$ cat src/rtl/memory_arbiter_pkg.sv
// Shared definitions for the memory port arbiter and its clients.
//   MEM_ADDR_WIDTH / MEM_DATA_WIDTH : default memory bus widths used by the
//                                     cpu, the video fetch unit and the arbiter
//   owner_e                         : which requester owns the read return
//                                     arriving in the next cycle
package memory_arbiter_pkg;

  localparam int unsigned MEM_ADDR_WIDTH = 16;
  localparam int unsigned MEM_DATA_WIDTH = 16;

  typedef enum logic [1:0] {
    OWNER_NONE  = 2'd0,
    OWNER_CPU   = 2'd1,
    OWNER_VIDEO = 2'd2
  } owner_e;

endpackage

$ cat src/rtl/memory_port_arbiter.sv
// Shares the single synchronous memory port between the CPU and the video
// fetch engine. Video wins contention unless the CPU has been passed over
// STARVE_LIMIT times in a row. Grants are combinational (zero latency); read
// data returns one cycle later and is steered by a registered owner tag.
//
// Ports:
//   clock, reset            : clock, asynchronous active-low reset
//   cpu_request/_write_enable/_address/_write_data : CPU access request
//   cpu_grant               : CPU access is on the memory port this cycle
//   cpu_read_valid/_data    : CPU read return
//   video_request/_address  : video read request
//   video_grant             : video read is on the memory port this cycle
//   video_read_valid/_data  : video read return
//   memory_read_data        : memory output (1-cycle read latency)
//   memory_write_enable/_address/_write_data : memory port drive
module memory_port_arbiter
  import memory_arbiter_pkg::*;
#(
  parameter int unsigned ADDR_WIDTH   = MEM_ADDR_WIDTH,
  parameter int unsigned DATA_WIDTH   = MEM_DATA_WIDTH,
  parameter int unsigned STARVE_LIMIT = 4
) (
  input  logic                  clock,
  input  logic                  reset,
  input  logic                  cpu_request,
  input  logic                  cpu_write_enable,
  input  logic [ADDR_WIDTH-1:0] cpu_address,
  input  logic [DATA_WIDTH-1:0] cpu_write_data,
  output logic                  cpu_grant,
  output logic                  cpu_read_valid,
  output logic [DATA_WIDTH-1:0] cpu_read_data,
  input  logic                  video_request,
  input  logic [ADDR_WIDTH-1:0] video_address,
  output logic                  video_grant,
  output logic                  video_read_valid,
  output logic [DATA_WIDTH-1:0] video_read_data,
  input  logic [DATA_WIDTH-1:0] memory_read_data,
  output logic                  memory_write_enable,
  output logic [ADDR_WIDTH-1:0] memory_address,
  output logic [DATA_WIDTH-1:0] memory_write_data
);

  localparam logic [3:0] LIMIT = 4'(STARVE_LIMIT);

  logic [3:0] starve_q, starve_d;
  owner_e     owner_q, owner_d;
  logic       cpu_win, video_win;
  logic       at_limit;

  assign at_limit = (starve_q == LIMIT);

  // Winner selection. Grants are gated by reset so that nothing reaches the
  // memory port while reset is held, whatever the request inputs do.
  always_comb begin
    cpu_win   = 1'b0;
    video_win = 1'b0;
    if (reset) begin
      if (cpu_request && (!video_request || at_limit)) begin
        cpu_win = 1'b1;
      end else if (video_request) begin
        video_win = 1'b1;
      end
    end
  end

  always_comb begin
    memory_write_enable = 1'b0;
    memory_address      = '0;
    memory_write_data   = '0;
    if (cpu_win) begin
      memory_write_enable = cpu_write_enable;
      memory_address      = cpu_address;
      memory_write_data   = cpu_write_data;
    end else if (video_win) begin
      memory_address      = video_address;
    end
  end

  assign cpu_grant   = cpu_win;
  assign video_grant = video_win;

  // Starvation counter and return-owner next state.
  always_comb begin
    starve_d = starve_q;
    if (!cpu_request || cpu_win) begin
      starve_d = '0;
    end else if (video_win && !at_limit) begin
      starve_d = starve_q + 4'd1;
    end

    owner_d = OWNER_NONE;
    if (cpu_win && !cpu_write_enable) begin
      owner_d = OWNER_CPU;
    end else if (video_win) begin
      owner_d = OWNER_VIDEO;
    end
  end

  // Clearing owner on reset drops any read return still in flight.
  always_ff @(posedge clock or negedge reset) begin
    if (!reset) begin
      starve_q <= '0;
      owner_q  <= OWNER_NONE;
    end else begin
      starve_q <= starve_d;
      owner_q  <= owner_d;
    end
  end

  assign cpu_read_valid   = (owner_q == OWNER_CPU);
  assign video_read_valid = (owner_q == OWNER_VIDEO);
  assign cpu_read_data    = memory_read_data;
  assign video_read_data  = memory_read_data;

endmodule
$ cat config.mk
export PLATFORM = ihp-sg13g2
export DESIGN_NAME = memory_port_arbiter
export DESIGN_NICKNAME = d
export VERILOG_FILES = /design/src/rtl/memory_arbiter_pkg.sv /design/src/rtl/memory_port_arbiter.sv
export SDC_FILE = /design/constraint.sdc
export NUM_CORES = 1
export LEC_CHECK = 0
export BUFFER_PORTS_ARGS = -buffer_cell sg13g2_buf_2
export CAP_MARGIN = 30
export CORE_MARGIN = 22
export CORE_UTILIZATION = 33
export CTS_BUF_LIST = sg13g2_buf_16
export CTS_CLUSTER_DIAMETER = 60
export CTS_CLUSTER_SIZE = 7
export DETAILED_ROUTE_END_ITERATION = 8
export PLACE_DENSITY_LB_ADDON = 0.08
export SYNTH_ARGS = -nofsm -noshare
export SYNTH_HDL_FRONTEND = slang
export SYNTH_SLANG_ARGS = --single-unit
$ cat constraint.sdc
create_clock -name clock -period 1.2 [get_ports clock]
set_input_delay 0.12 -clock clock [delete_from_list [all_inputs] [get_ports clock]]
set_output_delay 0.12 -clock clock [all_outputs]
set_load 0.005 [all_outputs]
$ cat ihp-sg13g2_excerpts/config.mk
# Some lines of ihp-sg13g2/config.mk
# The design's config.mk overrides what is set with ?=.
export DONT_USE_CELLS += \
sg13g2_lgcp_1 \
sg13g2_sighold \
sg13g2_slgcp_1 \
sg13g2_dfrbp_2
export IO_PLACER_V ?= Metal2
export IO_PLACER_H ?= Metal3
export MIN_ROUTING_LAYER    ?= Metal2
export MAX_ROUTING_LAYER    ?= Metal5
$ cat ihp-sg13g2_excerpts/tech.lef
# Some lines of ihp-sg13g2/lef/sg13g2_tech.lef
LAYER Metal1
  TYPE ROUTING ;
  DIRECTION HORIZONTAL ;
  PITCH 0.42 ;
  WIDTH 0.16 ;
END Metal1
LAYER Metal2
  TYPE ROUTING ;
  DIRECTION VERTICAL ;
  PITCH 0.48 ;
  WIDTH 0.20 ;
END Metal2
LAYER Metal3
  TYPE ROUTING ;
  DIRECTION HORIZONTAL ;
  PITCH 0.42 ;
  WIDTH 0.20 ;
END Metal3
LAYER Metal4
  TYPE ROUTING ;
  DIRECTION VERTICAL ;
  PITCH 0.48 ;
  WIDTH 0.20 ;
END Metal4
LAYER Metal5
  TYPE ROUTING ;
  DIRECTION HORIZONTAL ;
  PITCH 0.42 ;
  WIDTH 0.20 ;
END Metal5
# Some lines of ihp-sg13g2/lef/sg13g2_stdcell.lef
SITE CoreSite
  CLASS CORE ;
  SIZE 0.48 BY 3.78 ;
END CoreSite
$ cat ihp-sg13g2_excerpts/setRC.tcl
# Some lines of ihp-sg13g2/setRC.tcl
# Resistance in kohm and capacitance in pF, per um of wire. Final timing uses extracted values instead.
set_layer_rc -layer Metal2 -resistance 2.53519E-03 -capacitance 1.69121E-04
set_layer_rc -layer Metal3 -resistance 1.54329E-03 -capacitance 1.82832E-04
set_layer_rc -layer Metal4 -resistance 6.31424E-04 -capacitance 1.66454E-04
set_layer_rc -layer Metal5 -resistance 6.84051E-04 -capacitance 8.57431E-05
set_wire_rc -signal -resistance 2.07259E-03 -capacitance 1.73072E-04
set_wire_rc -clock -resistance 2.48603E-03 -capacitance 1.44812E-04
$ cat ihp-sg13g2_excerpts/cells.lib
/* Parts of the Liberty data used for synthesis and timing (excerpt, values as in the source). It
   holds, for a selection of cell families, the type with the most instances after synthesis of the
   first run. It also covers part of the worst setup path after layout of the first run. Delay
   tables are given for some arcs of that path. Further tables are examples, with their first few
   index points only. Everything else is left out. */
/* ihp-sg13g2/lib/sg13g2_stdcell_typ_1p20V_25C.lib */
library (sg13g2_stdcell_typ_1p20V_25C) {
  delay_model : table_lookup;
  capacitive_load_unit (1,pf);
  leakage_power_unit : "1pW";
  time_unit : "1ns";
  voltage_unit : "1V";
  nom_temperature : 25;
  nom_voltage : 1.2;
  operating_conditions (sg13g2_stdcell_typ_1p20V_25C) {
    process : 1;
    temperature : 25;
    voltage : 1.2;
  }
  power_lut_template (POWER_7x7ds1) {
    variable_1 : input_transition_time;
    variable_2 : total_output_net_capacitance;
  }
  lu_table_template (TIMING_DELAY_7x7ds1) {
    variable_1 : input_net_transition;
    variable_2 : total_output_net_capacitance;
  }
  cell (sg13g2_a21oi_1) {
    area : 9.072;
    cell_leakage_power : 114.477;
    pin (Y) {
      direction : "output";
      function : "!((A1*A2)+B1)";
    }
    pin (A1) {
      direction : "input";
      capacitance : 0.00301392;
      rise_capacitance : 0.00298592;
      fall_capacitance : 0.00304192;
    }
    pin (A2) {
      direction : "input";
      capacitance : 0.00304949;
      rise_capacitance : 0.00309582;
      fall_capacitance : 0.00300316;
    }
    pin (B1) {
      direction : "input";
      capacitance : 0.00287829;
      rise_capacitance : 0.0029488;
      fall_capacitance : 0.00280779;
    }
  }
  cell (sg13g2_and2_1) {
    area : 9.072;
    cell_leakage_power : 137.61;
    pin (X) {
      direction : "output";
      function : "(A*B)";
    }
    pin (A) {
      direction : "input";
      capacitance : 0.00254256;
      rise_capacitance : 0.00254437;
      fall_capacitance : 0.00254074;
    }
    pin (B) {
      direction : "input";
      capacitance : 0.00253612;
      rise_capacitance : 0.0025895;
      fall_capacitance : 0.00248274;
    }
  }
  cell (sg13g2_buf_1) {
    area : 7.2576;
    cell_leakage_power : 110.317;
    pin (X) {
      direction : "output";
      function : "A";
      timing () {
        related_pin : "A";
        timing_sense : positive_unate;
        timing_type : combinational;
        cell_rise (TIMING_DELAY_7x7ds1) {
          index_1 ("0.0186, 0.0966, 0.174, 0.3294, 0.6408, 1.263, 2.5074");
          index_2 ("0.001, 0.0234, 0.039, 0.0648, 0.108, 0.18, 0.3");
          values ( \
            "0.0497009, 0.115315, 0.158891, 0.230819, 0.350969, 0.551218, 0.884669", \
            "0.0829743, 0.149228, 0.192875, 0.26469, 0.385024, 0.585176, 0.91895", \
            "0.103788, 0.170779, 0.214343, 0.286279, 0.406452, 0.606907, 0.940268", \
            "0.132908, 0.202704, 0.246186, 0.317797, 0.437829, 0.63809, 0.971759", \
            "0.172056, 0.249008, 0.292117, 0.363637, 0.483223, 0.683356, 1.01661", \
            "0.224761, 0.315172, 0.358203, 0.429152, 0.5489, 0.747993, 1.08054", \
            "0.295565, 0.406667, 0.45348, 0.525325, 0.64542, 0.845755, 1.1786" \
          );
        }
      }
    }
    pin (A) {
      direction : "input";
      capacitance : 0.00226339;
      rise_capacitance : 0.00229273;
      fall_capacitance : 0.00223405;
    }
  }
  cell (sg13g2_dfrbpq_2) {
    area : 50.8032;
    pin (Q) {
      direction : "output";
      function : "IQ";
      timing () {
        related_pin : "CLK";
        timing_sense : non_unate;
        timing_type : rising_edge;
        cell_fall (TIMING_DELAY_7x7ds1) {
          index_1 ("0.0186, 0.0966, 0.174, 0.3294, 0.6408, 1.263, 2.5074");
          index_2 ("0.001, 0.0468, 0.078, 0.1296, 0.216, 0.36, 0.6");
          values ( \
            "0.166796, 0.229169, 0.264228, 0.321604, 0.417295, 0.576601, 0.841756", \
            "0.204373, 0.266674, 0.301771, 0.359087, 0.454836, 0.614001, 0.879566", \
            "0.229688, 0.291984, 0.327085, 0.384473, 0.480137, 0.639458, 0.904642", \
            "0.266348, 0.328652, 0.363775, 0.42114, 0.516847, 0.676008, 0.941281", \
            "0.317347, 0.379652, 0.414753, 0.472102, 0.567793, 0.727, 0.992259", \
            "0.386113, 0.448498, 0.483598, 0.540978, 0.636648, 0.795895, 1.06114", \
            "0.47277, 0.535037, 0.570129, 0.627507, 0.723248, 0.882508, 1.14765" \
          );
        }
      }
    }
    pin (CLK) {
      direction : "input";
      capacitance : 0.00277906;
      rise_capacitance : 0.00297907;
      fall_capacitance : 0.00254571;
    }
    pin (D) {
      direction : "input";
      capacitance : 0.00142328;
      rise_capacitance : 0.00141333;
      fall_capacitance : 0.00143324;
    }
    pin (RESET_B) {
      direction : "input";
      capacitance : 0.00513072;
      rise_capacitance : 0.00514108;
      fall_capacitance : 0.00512209;
    }
    ff (IQ,IQN) {
      clear : "RESET_B'";
      clocked_on : "CLK";
      next_state : "D";
    }
  }
  cell (sg13g2_nand3_1) {
    area : 9.072;
    cell_leakage_power : 87.1848;
    pin (Y) {
      direction : "output";
      function : "!(A*B*C)";
      timing () {
        related_pin : "C";
        timing_sense : negative_unate;
        timing_type : combinational;
        cell_fall (TIMING_DELAY_7x7ds1) {
          index_1 ("0.0186, 0.0966, 0.174, 0.3294, 0.6408, 1.263, 2.5074");
          index_2 ("0.001, 0.0234, 0.039, 0.0648, 0.108, 0.18, 0.3");
          values ( \
            "0.0571511, 0.192513, 0.285443, 0.439264, 0.696317, 1.12471, 1.839", \
            "0.0828929, 0.223763, 0.317191, 0.471129, 0.728545, 1.15743, 1.87152", \
            "0.099889, 0.250183, 0.344842, 0.499122, 0.756678, 1.18554, 1.8998", \
            "0.123249, 0.295429, 0.395541, 0.55316, 0.811579, 1.24064, 1.95658", \
            "0.153729, 0.37037, 0.482429, 0.65214, 0.919915, 1.35218, 2.06685", \
            "0.191117, 0.4857, 0.621321, 0.817591, 1.11162, 1.56554, 2.29138", \
            "0.248953, 0.650458, 0.832689, 1.07665, 1.42319, 1.93123, 2.70611" \
          );
        }
      }
      internal_power () {
        related_pin : "C";
        rise_power (POWER_7x7ds1) {
          index_1 ("0.0186, 0.0966");
          index_2 ("0.001, 0.0234, 0.039");
          values ( \
            "0.00232837, 0.00234017, 0.00230095", \
            "0.00211818, 0.00223454, 0.0022288" \
          );
        }
      }
    }
    pin (A) {
      direction : "input";
      capacitance : 0.00287977;
      rise_capacitance : 0.00291574;
      fall_capacitance : 0.0028438;
    }
    pin (B) {
      direction : "input";
      capacitance : 0.00300949;
      rise_capacitance : 0.00311491;
      fall_capacitance : 0.00290407;
    }
    pin (C) {
      direction : "input";
      capacitance : 0.00297917;
      rise_capacitance : 0.00310025;
      fall_capacitance : 0.00285809;
    }
  }
}
* Use of the excerpt's cells after synthesis of the first run
** Cells by type
- buf_1 :: count 38, area of all instances 275.8 um^2
- nand3_1 :: count 34, area of all instances 308.4 um^2
- a21oi_1 :: count 18, area of all instances 163.3 um^2
- and2_1 :: count 18, area of all instances 163.3 um^2
- other types (17) :: count 37, area of all instances 636.8 um^2
- total :: count 145, area of all instances 1547.6 um^2

* Slew, load and delay along the final worst setup path of the first run
With extracted wires. A load is pins plus wire; the timer also models wire resistance, so a delay can differ from the table's value at that load.
** Launch
- Path type :: reg-to-output
- Clock arrival at the launching flip-flop :: 0.1151 ns
** Arcs
- dfrbpq_2 :: pins CLK -> Q, edge in and out rise -> fall, wire delay to the input 0.0000 ns, input slew 0.0172 ns, fanout 3, output load 0.0152 pF, arc delay 0.1854 ns
- or2_1 :: pins A -> X, edge in and out fall -> fall, wire delay to the input 0.0002 ns, input slew 0.0363 ns, fanout 1, output load 0.0066 pF, arc delay 0.1156 ns
- o21ai_1 :: pins A1 -> Y, edge in and out fall -> rise, wire delay to the input 0.0001 ns, input slew 0.0373 ns, fanout 2, output load 0.0075 pF, arc delay 0.1196 ns
- buf_2 :: pins A -> X, edge in and out rise -> rise, wire delay to the input 0.0001 ns, input slew 0.1089 ns, fanout 4, output load 0.0265 pF, arc delay 0.1369 ns
- buf_1 :: pins A -> X, edge in and out rise -> rise, wire delay to the input 0.0002 ns, input slew 0.0652 ns, fanout 1, output load 0.0038 pF, arc delay 0.0777 ns
- buf_1 :: pins A -> X, edge in and out rise -> rise, wire delay to the input 0.0000 ns, input slew 0.0268 ns, fanout 1, output load 0.0042 pF, arc delay 0.0626 ns
- nand3_1 :: pins C -> Y, edge in and out rise -> fall, wire delay to the input 0.0000 ns, input slew 0.0269 ns, fanout 1, output load 0.0036 pF, arc delay 0.0753 ns
- a21oi_1 :: pins A2 -> Y, edge in and out fall -> rise, wire delay to the input 0.0000 ns, input slew 0.0663 ns, fanout 1, output load 0.0032 pF, arc delay 0.0853 ns
- buf_2 :: pins A -> X, edge in and out rise -> rise, wire delay to the input 0.0000 ns, input slew 0.0645 ns, fanout 1, output load 0.0112 pF, arc delay 0.0938 ns
** End of the path
- Data arrival time :: 1.0682 ns
- Required time :: 1.0800 ns
- Path slack :: 0.0118 ns

==> results.yml, run 1 <==
logic_synthesis:
  synthMuxAreaShare_pct: 1.17
  ys_types: 21
  syn_nets: 214
  synth_comb_area_leader: "simple AND/OR/NAND/NOR gates"
  synth_compound_area_share_pct: 14.1
  yosysSeqAreaShare_pct: 19.0
  ys_seq_elements: 6
  yosys.area_share.simple_pct: 41.0
  synth_xor_area_share_pct: 0
  yosysWarnings: 1
  syn_area_um2: 1550
  synthCells: 145
  synth_area_per_cell_um2: 10.7
floorplan:
  start_util_pct: 35.3
  core_area_um2: 4380
  fp.dieH_um: 112
  fp.dieW_um: 112
  placementRows: 17
  tap_cells: 0
  ios: 138
  die_area_um2: 12700
place:
  place_congestion: 0.597
  io_buffers: 89
  dp_hpwl_mm: 5.05
  place_area_um2: 2130
timing:
  slew_viol_final: 0
  period_share_pct: 99.0
  fmax_mhz: 842
  fin_setup_tns_ns: 0
  fanout_violations: 0
  hold-worst-slack_ns: 0.120
  rsz0062_at_grt: "yes"
  slew-limit-headroom_pct: 93.6
  skew_ns: 0.000181
  tightest_slew_ns: 0.161
  min_period_ns: 1.19
  hold_viol: 0
  finalSetupViolCount: 0
cells_and_area:
  stdcell_area_um2: 2420
  diodes: 0
  seqCellArea_um2: 299
  nets: 291
  multi_input_area_um2: 880
  drive_gt1_share_pct: 48.6
  synthToLayoutAreaGrowth_pct: 56.5
  fillerInstances: 291
worst_hold_path:
  worst_hold_path_type: "input port to register"
pwr:
  p_sw_mw: 0.160
  p_int_mw: 0.754
  p_per_area_nw_per_um2: 378
  seq_power_share_pct: 30.7
  clockPowerShare_pct: 47.8
  sw_frac_of_total_pct: 17.5
  power_frac_comb_pct: 21.5
  power_leakage_nw: 136
  irDropWorstVdd_uv: 3060
worst_setup_path:
  required_ns: 1.08
  crit_end: "memory_address[7]"
  regToRegSetupSlack_ns: 0.26
  worstPathMaxFanout: 4
  cp_slowest_stage_delay_ns: 0.19
  cp_slowest_cell: "dfrbpq_2"
  r2r_cells: 5
  crit_arrival_ns: 1.07
  crit_chain: "or2_1, o21ai_1, buf_2, buf_1, buf_1, nand3_1, a21oi_1, buf_2"
  startpoint: "starve_q[1]$_DFFE_PN0P_"
  r2r_start: "starve_q[1]$_DFFE_PN0P_"
  r2r_end: "owner_q[0]$_DFF_PN0_"
  end_kind: "output port"
  cp-start-kind: "register"
  critPathKind: "register to output port"
global_routing:
  grt_pass1_vias: 1148
  antenna_found_initial: 0
  grt_use_total_pct: 5.93
  grt_max_degree: 9
  grt.overflow.total: 0
  grt_pass1_wl_mm: 8.14
clocking:
  cts_tree: "built"
  clk_pin_slew_ns: 0.02
  cts-buffers-inserted: 3
  clock_latency_ns: 0.12
  clk_path_buf_depth: 2
  cts-htree-levels: 1
  cts_sinks: 6
  root_buffer: "buf_16"
  cts_hold_buf: 0
drt:
  highest_layer: "Metal4"
  routed_wl_mm: 5.87
  routedWlPerCell_um: 26.7
  routed-wl-metal3_mm: 2.18
  drt_iter0_markers: 46
  route.detailed.drc: 0
  vias_per_cell: 5.26
  via_count: 1157
  metal2Wirelength_mm: 3.64
  dr.pass1.iters: 4
  wl_metal4_um: 44
  drtAntennaViolNets: 0
run_status:
  status: "complete, no violations"
run:
  cap_viol_max_count: 0
power by group through the flow:
| stage | Sequential, mW | Clock [mW] | Combinational, mW |
|---|---|---|---|
| 3_5_place_dp | 0.281 | 0 | 0.179 |
| 6_report | 0.281 | 0.437 | 0.196 |
| 5_1_grt | 0.281 | 0.450 | 0.214 |
| 4_1_cts | 0.279 | 0.442 | 0.181 |
| 3_3_place_gp | 0.281 | 0 | 0.177 |
| 2_1_floorplan | 0.282 | 0 | 0.0965 |
placed cells by master (no fill, tap or decap):
master and instances:
a22oi_1 2, buf_4 2, o21ai_1 2, nor2b_1 7, dfrbpq_1 3, buf_1 17
nand2b_1 1, dfrbpq_2 3, or2_1 1, nor2_2 1, buf_16 3, a21oi_1 17
nand2_1 3, inv_1 2, and3_2 1, and3_1 1, a21oi_2 1, mux2_1 1
nor3_1 1, buf_2 91, buf_8 5, and2_1 18, nand3_1 34, nor2_1 1
a221oi_1 1, nand4_1 1
cell type report:
class	count	area share, %
Clock buffer	3	5.62
Inverter	2	0.449
Multi-Input combinational cell	94	36.3
Sequential cell	6	12.4
Timing Repair Buffer	115	45.2
flip-flops by register name, indices dropped and copies added (netlist names):
signal / cells
owner_q: 2
starve_q: 4
layer usage:
metal / GRT usage, % / up-vias
Metal1: - / 618
Metal2: 16.5 / 516
Metal3: 8.13 / 23
Metal4: 0.192 / 0
Metal5: 0 / -
cell families after synthesis:
kind of cell / Yosys count
AOI/OAI and AO/OA: 23
buffers and inverters: 45
DFF: 6
and+or+nand+nor: 70
muxes: 1
through the flow:
step / total power [mW] / worst slack [ns] / std cells / util, %
5_1_grt: 0.946 / -0.0512 / 220 / 55.3
2_1_floorplan: 0.378 / 0.188 / 145 / -
3_3_place_gp: 0.458 / 0.105 / 209 / 48.6
6_report: 0.915 / 0.0118 / 220 / 55.3
3_5_place_dp: 0.460 / 0.0820 / 209 / 48.6
4_1_cts: 0.902 / 0.00720 / 214 / 52.1
cells in the mapped netlist:
cell type  instances  area share [%]
inv_1              2            0.70
nand2_1            3             1.4
a22oi_1            2             1.4
buf_16             1             2.9
and3_1             2             1.6
o21ai_1            2             1.2
nor3_1             1            0.59
nand4_1            1            0.70
nand2b_1           1            0.59
nor2b_1            7             4.1
and2_1            18              11
mux2_1             1             1.2
a221oi_1           1            0.94
buf_8              1             1.5
buf_2              3             1.8
dfrbpq_1           6              19
or2_1              1            0.59
buf_1             38              18
nand3_1           34              20
nor2_1             2            0.94
a21oi_1           18              11
critical path: cells and delay by family, from the launching register on:
family | cells | cell delay [ns]
simple gates | 2 | 0.20
compound gates | 2 | 0.21
buf+inv | 4 | 0.37
flops | 1 | 0.19
worst min-delay path by stage:
| stage | start | endpoint | slack [ns] | depth (start not counted) |
|---|---|---|---|---|
| final | cpu_write_enable | owner_q[0]$_DFF_PN0_ | 0.12 | 2 |
| after global placement | memory_read_data[1] | video_read_data[1] | 0.24 | 0 |
| after floorplan | cpu_write_enable | owner_q[0]$_DFF_PN0_ | 0.17 | 1 |
| after global routing | cpu_write_enable | owner_q[0]$_DFF_PN0_ | 0.12 | 2 |
| after detailed placement | memory_read_data[1] | video_read_data[1] | 0.24 | 0 |
| after CTS | cpu_write_enable | owner_q[0]$_DFF_PN0_ | 0.12 | 2 |
repair_timing:
item	4_1_cts	5_1_grt
pin swaps	0	26
setup buffers	2	6
gates cloned	0	0
resized for setup	3	16
setup endpoints to repair	15	28
(Power assumes the default switching activity.)
==> run 2: changes to the inputs <==
- SETUP_SLACK_MARGIN: not set -> 0.2
==> results.yml, run 2 (same netlist as run 1, synthesis figures left out) <==
floorplan:
  ios: 138
  core_area_um2: 4380
  fp.dieW_um: 112
  die_area_um2: 12700
  start_util_pct: 35.3
  tap_cells: 0
  placementRows: 17
  fp.dieH_um: 112
timing:
  fanout_violations: 0
  rsz0062_at_grt: "yes"
  hold_viol: 0
  skew_ns: 0.000369
  period_share_pct: 94.3
  slew-limit-headroom_pct: 92.9
  fin_setup_tns_ns: 0
  min_period_ns: 1.13
  finalSetupViolCount: 0
  slew_viol_final: 0
  fmax_mhz: 883
  tightest_slew_ns: 0.179
drt:
  dr.pass1.iters: 4
  metal2Wirelength_mm: 3.47
  via_count: 1176
  route.detailed.drc: 0
  routed-wl-metal3_mm: 2.34
  drtAntennaViolNets: 0
  routed_wl_mm: 5.89
  drt_iter0_markers: 55
  vias_per_cell: 5.30
  routedWlPerCell_um: 26.5
  wl_metal4_um: 85
cells_and_area:
  multi_input_area_um2: 876
  diodes: 0
  top_register: "starve_q"
  synthToLayoutAreaGrowth_pct: 56.9
  fin_cells: 222
  mostFrequentLayoutCell: "buf_2"
  final_cell_mix: "buf_2, nand3_1, and2_1, buf_1, a21oi_1"
  fillerInstances: 261
  nets: 292
  largestRegisters: "starve_q: 4 flops, owner_q: 2 flops"
  largest_register_ffs: 4
  drive_gt1_share_pct: 48.2
  seqCellArea_um2: 301
run:
  cap_viol_max_count: 0
global_routing:
  grt.overflow.total: 0
  grt_pass1_vias: 1134
  grt_pass1_wl_mm: 8.43
  grt_use_total_pct: 6.21
  grt_max_degree: 9
  antenna_found_initial: 0
clocking:
  cts-htree-levels: 1
  cts_sinks: 6
  clk_path_buf_depth: 2
  cts-buffers-inserted: 3
  clk_pin_slew_ns: 0.02
  root_buffer: "buf_16"
  cts_hold_buf: 0
  clock_latency_ns: 0.12
  cts_tree: "built"
worst_setup_path:
  end_kind: "output port"
  crit_arrival_ns: 1.01
  required_ns: 1.08
  worstPathMaxFanout: 6
  r2r_cells: 5
  cp-start-kind: "register"
  critPathKind: "register to output port"
worst_hold_path:
  holdPathStages: 2
  worst_hold_path_type: "input port to register"
pwr:
  power_leakage_nw: 142
  total_power_mw: 0.926
  p_per_area_nw_per_um2: 381
  irDropWorstVdd_uv: 2710
place:
  dp_cells: 209
  io_buffers: 89
  place_congestion: 0.572
  dp_hpwl_mm: 5.01
run_status:
  status: "complete, no violations"
## run 2: timing repair
item	4_1_cts	5_1_grt
setup buffers	8	1
pin swaps	31	20
setup endpoints to repair	35	35
gates cloned	0	0
resized for setup	9	7
## run 2: layer usage
layer	GRT usage (%)	up-vias	part of all wire, %
Metal5	0	-	0
Metal4	0.231	0	1.4
Metal3	8.79	22	40
Metal2	16.9	534	59
Metal1	-	620	-
## run 2: worst paths after layout
check,from,end,slack (ns)
min reg2reg,starve_q[3]$_DFFE_PN0P_,starve_q[3]$_DFFE_PN0P_,0.37
max in group asynchronous,reset,owner_q[1]$_DFF_PN0_,0.77
min,cpu_write_enable,owner_q[0]$_DFF_PN0_,0.12
min in group asynchronous,reset,starve_q[0]$_DFFE_PN0P_,0.22
max reg2reg,starve_q[1]$_DFFE_PN0P_,owner_q[0]$_DFF_PN0_,0.28
max,starve_q[3]$_DFFE_PN0P_,memory_address[0],0.07
## run 2: layout make-up
type	instances	area share (%)
clock buffer	3	5.61
clock inverter	1	0.224
inverter	2	0.448
multi-input combinational	94	36.1
sequential	6	12.4
timing repair buffer	116	45.2
## run 2: critical path, stage by stage, from the launching register on
cell	delay (ns)
dfrbpq_2	0.18
buf_2	0.09
nor2_1	0.08
nand4_1	0.18
buf_2	0.16
nand3_1	0.05
a21oi_1	0.07
buf_2	0.09
## run 2: stage by stage
step | hold slack (ns) | area [um^2] | setup WS, ns | utilization, %
2_1_floorplan | 0.173 | 1550 | 0.202 | -
3_3_place_gp | 0.239 | 2130 | 0.0863 | 48.6
3_5_place_dp | 0.240 | 2130 | 0.0551 | 48.6
4_1_cts | 0.121 | 2370 | 0.0645 | 54.0
5_1_grt | 0.119 | 2430 | -0.0273 | 55.4
6_report | 0.120 | 2430 | 0.0678 | 55.4
## run 2: report_power, final
| group | switching [mW] | internal (mW) |
|---|---|---|
| combinational | 0.0842 | 0.112 |
| clock | 0.0839 | 0.365 |
| sequential | 0.00159 | 0.279 |
| total | 0.170 | 0.756 |
==> run 3: changes to the inputs <==
- CTS_BUF_LIST: sg13g2_buf_16 -> not set
==> results.yml, run 3 (same netlist as run 1, synthesis figures left out) <==
drt:
  drt_iter0_markers: 55
  routed_wl_mm: 5.84
  vias_per_cell: 5.25
  route.detailed.drc: 0
  routedWlPerCell_um: 26.3
  dr.pass1.iters: 4
  drtAntennaViolNets: 0
  via_count: 1165
global_routing:
  grt_max_degree: 9
  grt_pass1_vias: 1132
  grt_use_total_pct: 6.18
  grt_pass1_wl_mm: 8.37
  antenna_found_initial: 0
  grt.overflow.total: 0
cells_and_area:
  final_cell_mix: "buf_2, nand3_1, buf_1"
  largestRegisters: "starve_q: 4 flops, owner_q: 2 flops"
  nets: 292
  drive_gt1_share_pct: 48.2
  synthToLayoutAreaGrowth_pct: 49.9
  largest_register_ffs: 4
  diodes: 0
  top_register: "starve_q"
  mostFrequentLayoutCell: "buf_2"
clocking:
  clk_pin_slew_ns: 0.04
  cts_tree: "built"
  cts_sinks: 6
  clock_latency_ns: 0.14
  cts-htree-levels: 1
  cts_hold_buf: 0
  clk_path_buf_depth: 2
  root_buffer: "buf_2"
  cts-buffers-inserted: 3
worst_setup_path:
  required_ns: 1.08
  crit_chain: "buf_2, nor2_1, nand4_1, buf_2, nand3_1, a21oi_1, buf_2"
  r2r_start: "starve_q[1]$_DFFE_PN0P_"
  cp_common_cell: "buf_2"
  r2r_cells: 5
  critPathKind: "register to output port"
  cp-start-kind: "register"
  regToRegSetupSlack_ns: 0.27
  end_kind: "output port"
  crit_arrival_ns: 1.05
  r2r_end: "owner_q[0]$_DFF_PN0_"
  cp_slowest_cell: "dfrbpq_2"
  worstPathMaxFanout: 6
  cp_slowest_stage_delay_ns: 0.19
pwr:
  power_leakage_nw: 145
  irDropWorstVdd_uv: 1660
  p_per_area_nw_per_um2: 250
floorplan:
  die_area_um2: 12700
  ios: 138
  fp.dieH_um: 112
  placementRows: 17
  start_util_pct: 35.3
  fp.dieW_um: 112
  core_area_um2: 4380
  tap_cells: 0
timing:
  fin_setup_tns_ns: 0
  slew-limit-headroom_pct: 93.0
  slew_viol_final: 0
  skew_ns: 0.00175
  fmax_mhz: 852
  rsz0062_at_grt: "yes"
  fanout_violations: 0
  hold-worst-slack_ns: 0.0888
  min_period_ns: 1.17
  tightest_slew_ns: 0.175
  hold_viol: 0
  finalSetupViolCount: 0
  period_share_pct: 97.8
place:
  dp_hpwl_mm: 5.01
  io_buffers: 89
  place_congestion: 0.572
worst_hold_path:
  worst_hold_path_type: "input port to register"
  holdCritStartpoint: "cpu_write_enable"
  hold_path_end: "owner_q[0]$_DFF_PN0_"
  holdPathStages: 2
run:
  cap_viol_max_count: 0
run_status:
  status: "complete, no violations"
==> run 3: cell count changes in the layout (fill, tap and decap cells not counted) <==
cell / before / now
buf_1: 18 / 19
buf_16: 3 / 0
buf_2: 92 / 95
inv_1: 3 / 2
==> run 3: final cells by class <==
| type | instances | area, um^2 |
|---|---|---|
| fill | 272 | 2060 |
| inverter | 2 | 10.9 |
| timing repair buffer | 116 | 1100 |
| multi-input combinational | 94 | 876 |
| sequential | 6 | 301 |
| clock buffer | 4 | 34.5 |
==> run 3: worst max-delay path, delay by kind of cell (launching register included) <==
| kind | cells | cell delay (ns) |
|---|---|---|
| AO/OA/AOI/OAI | 1 | 0.07 |
| AND/OR/NAND/NOR | 3 | 0.32 |
| buffers and inverters | 3 | 0.34 |
| flip-flops | 1 | 0.19 |
==> run 3: per-stage QoR <==
step,util (%),instances,cell area [um^2],total power [mW],setup slack (ns)
CTS,51.5,220,2260,0.579,0.0204
global placement,48.6,209,2130,0.456,0.0863
floorplan,-,145,1550,0.379,0.202
global route,53.0,222,2320,0.611,-0.0801
detailed placement,48.6,209,2130,0.459,0.0551
finish,53.0,222,2320,0.581,0.0269
==> run 3: how the worst max path moves through the flow <==
stage                                  startpoint                     to  slack, ns  cells past startpoint
final                     starve_q[3]$_DFFE_PN0P_     memory_address[15]       0.03                      7
after global routing      starve_q[1]$_DFFE_PN0P_     memory_address[13]      -0.08                      7
after CTS                 starve_q[1]$_DFFE_PN0P_      memory_address[6]       0.02                      7
after detailed placement  starve_q[0]$_DFFE_PN0P_      memory_address[6]       0.06                      7
after global placement    starve_q[0]$_DFFE_PN0P_      memory_address[6]       0.09                      7
after floorplan           starve_q[1]$_DFFE_PN0P_  memory_write_data[10]       0.20                      7
==> run 3: repair_timing <==
item	CTS	global route
setup buffers	7	2
resized for setup	10	6
pin swaps	32	25
endpoints found under the setup margin	36	35
==> run 3: routing by layer <==
metal	track usage [%]	wire (um)
Metal5	0	0
Metal3	8.88	2340
Metal2	16.7	3400
Metal4	0.231	107
==> run 3: where the power goes <==
group          total, mW  switching, mW  internal [mW]
Sequential         0.279        0.00166          0.277
Clock              0.107         0.0484         0.0585
Combinational      0.195         0.0830          0.112
Total              0.581          0.133          0.448
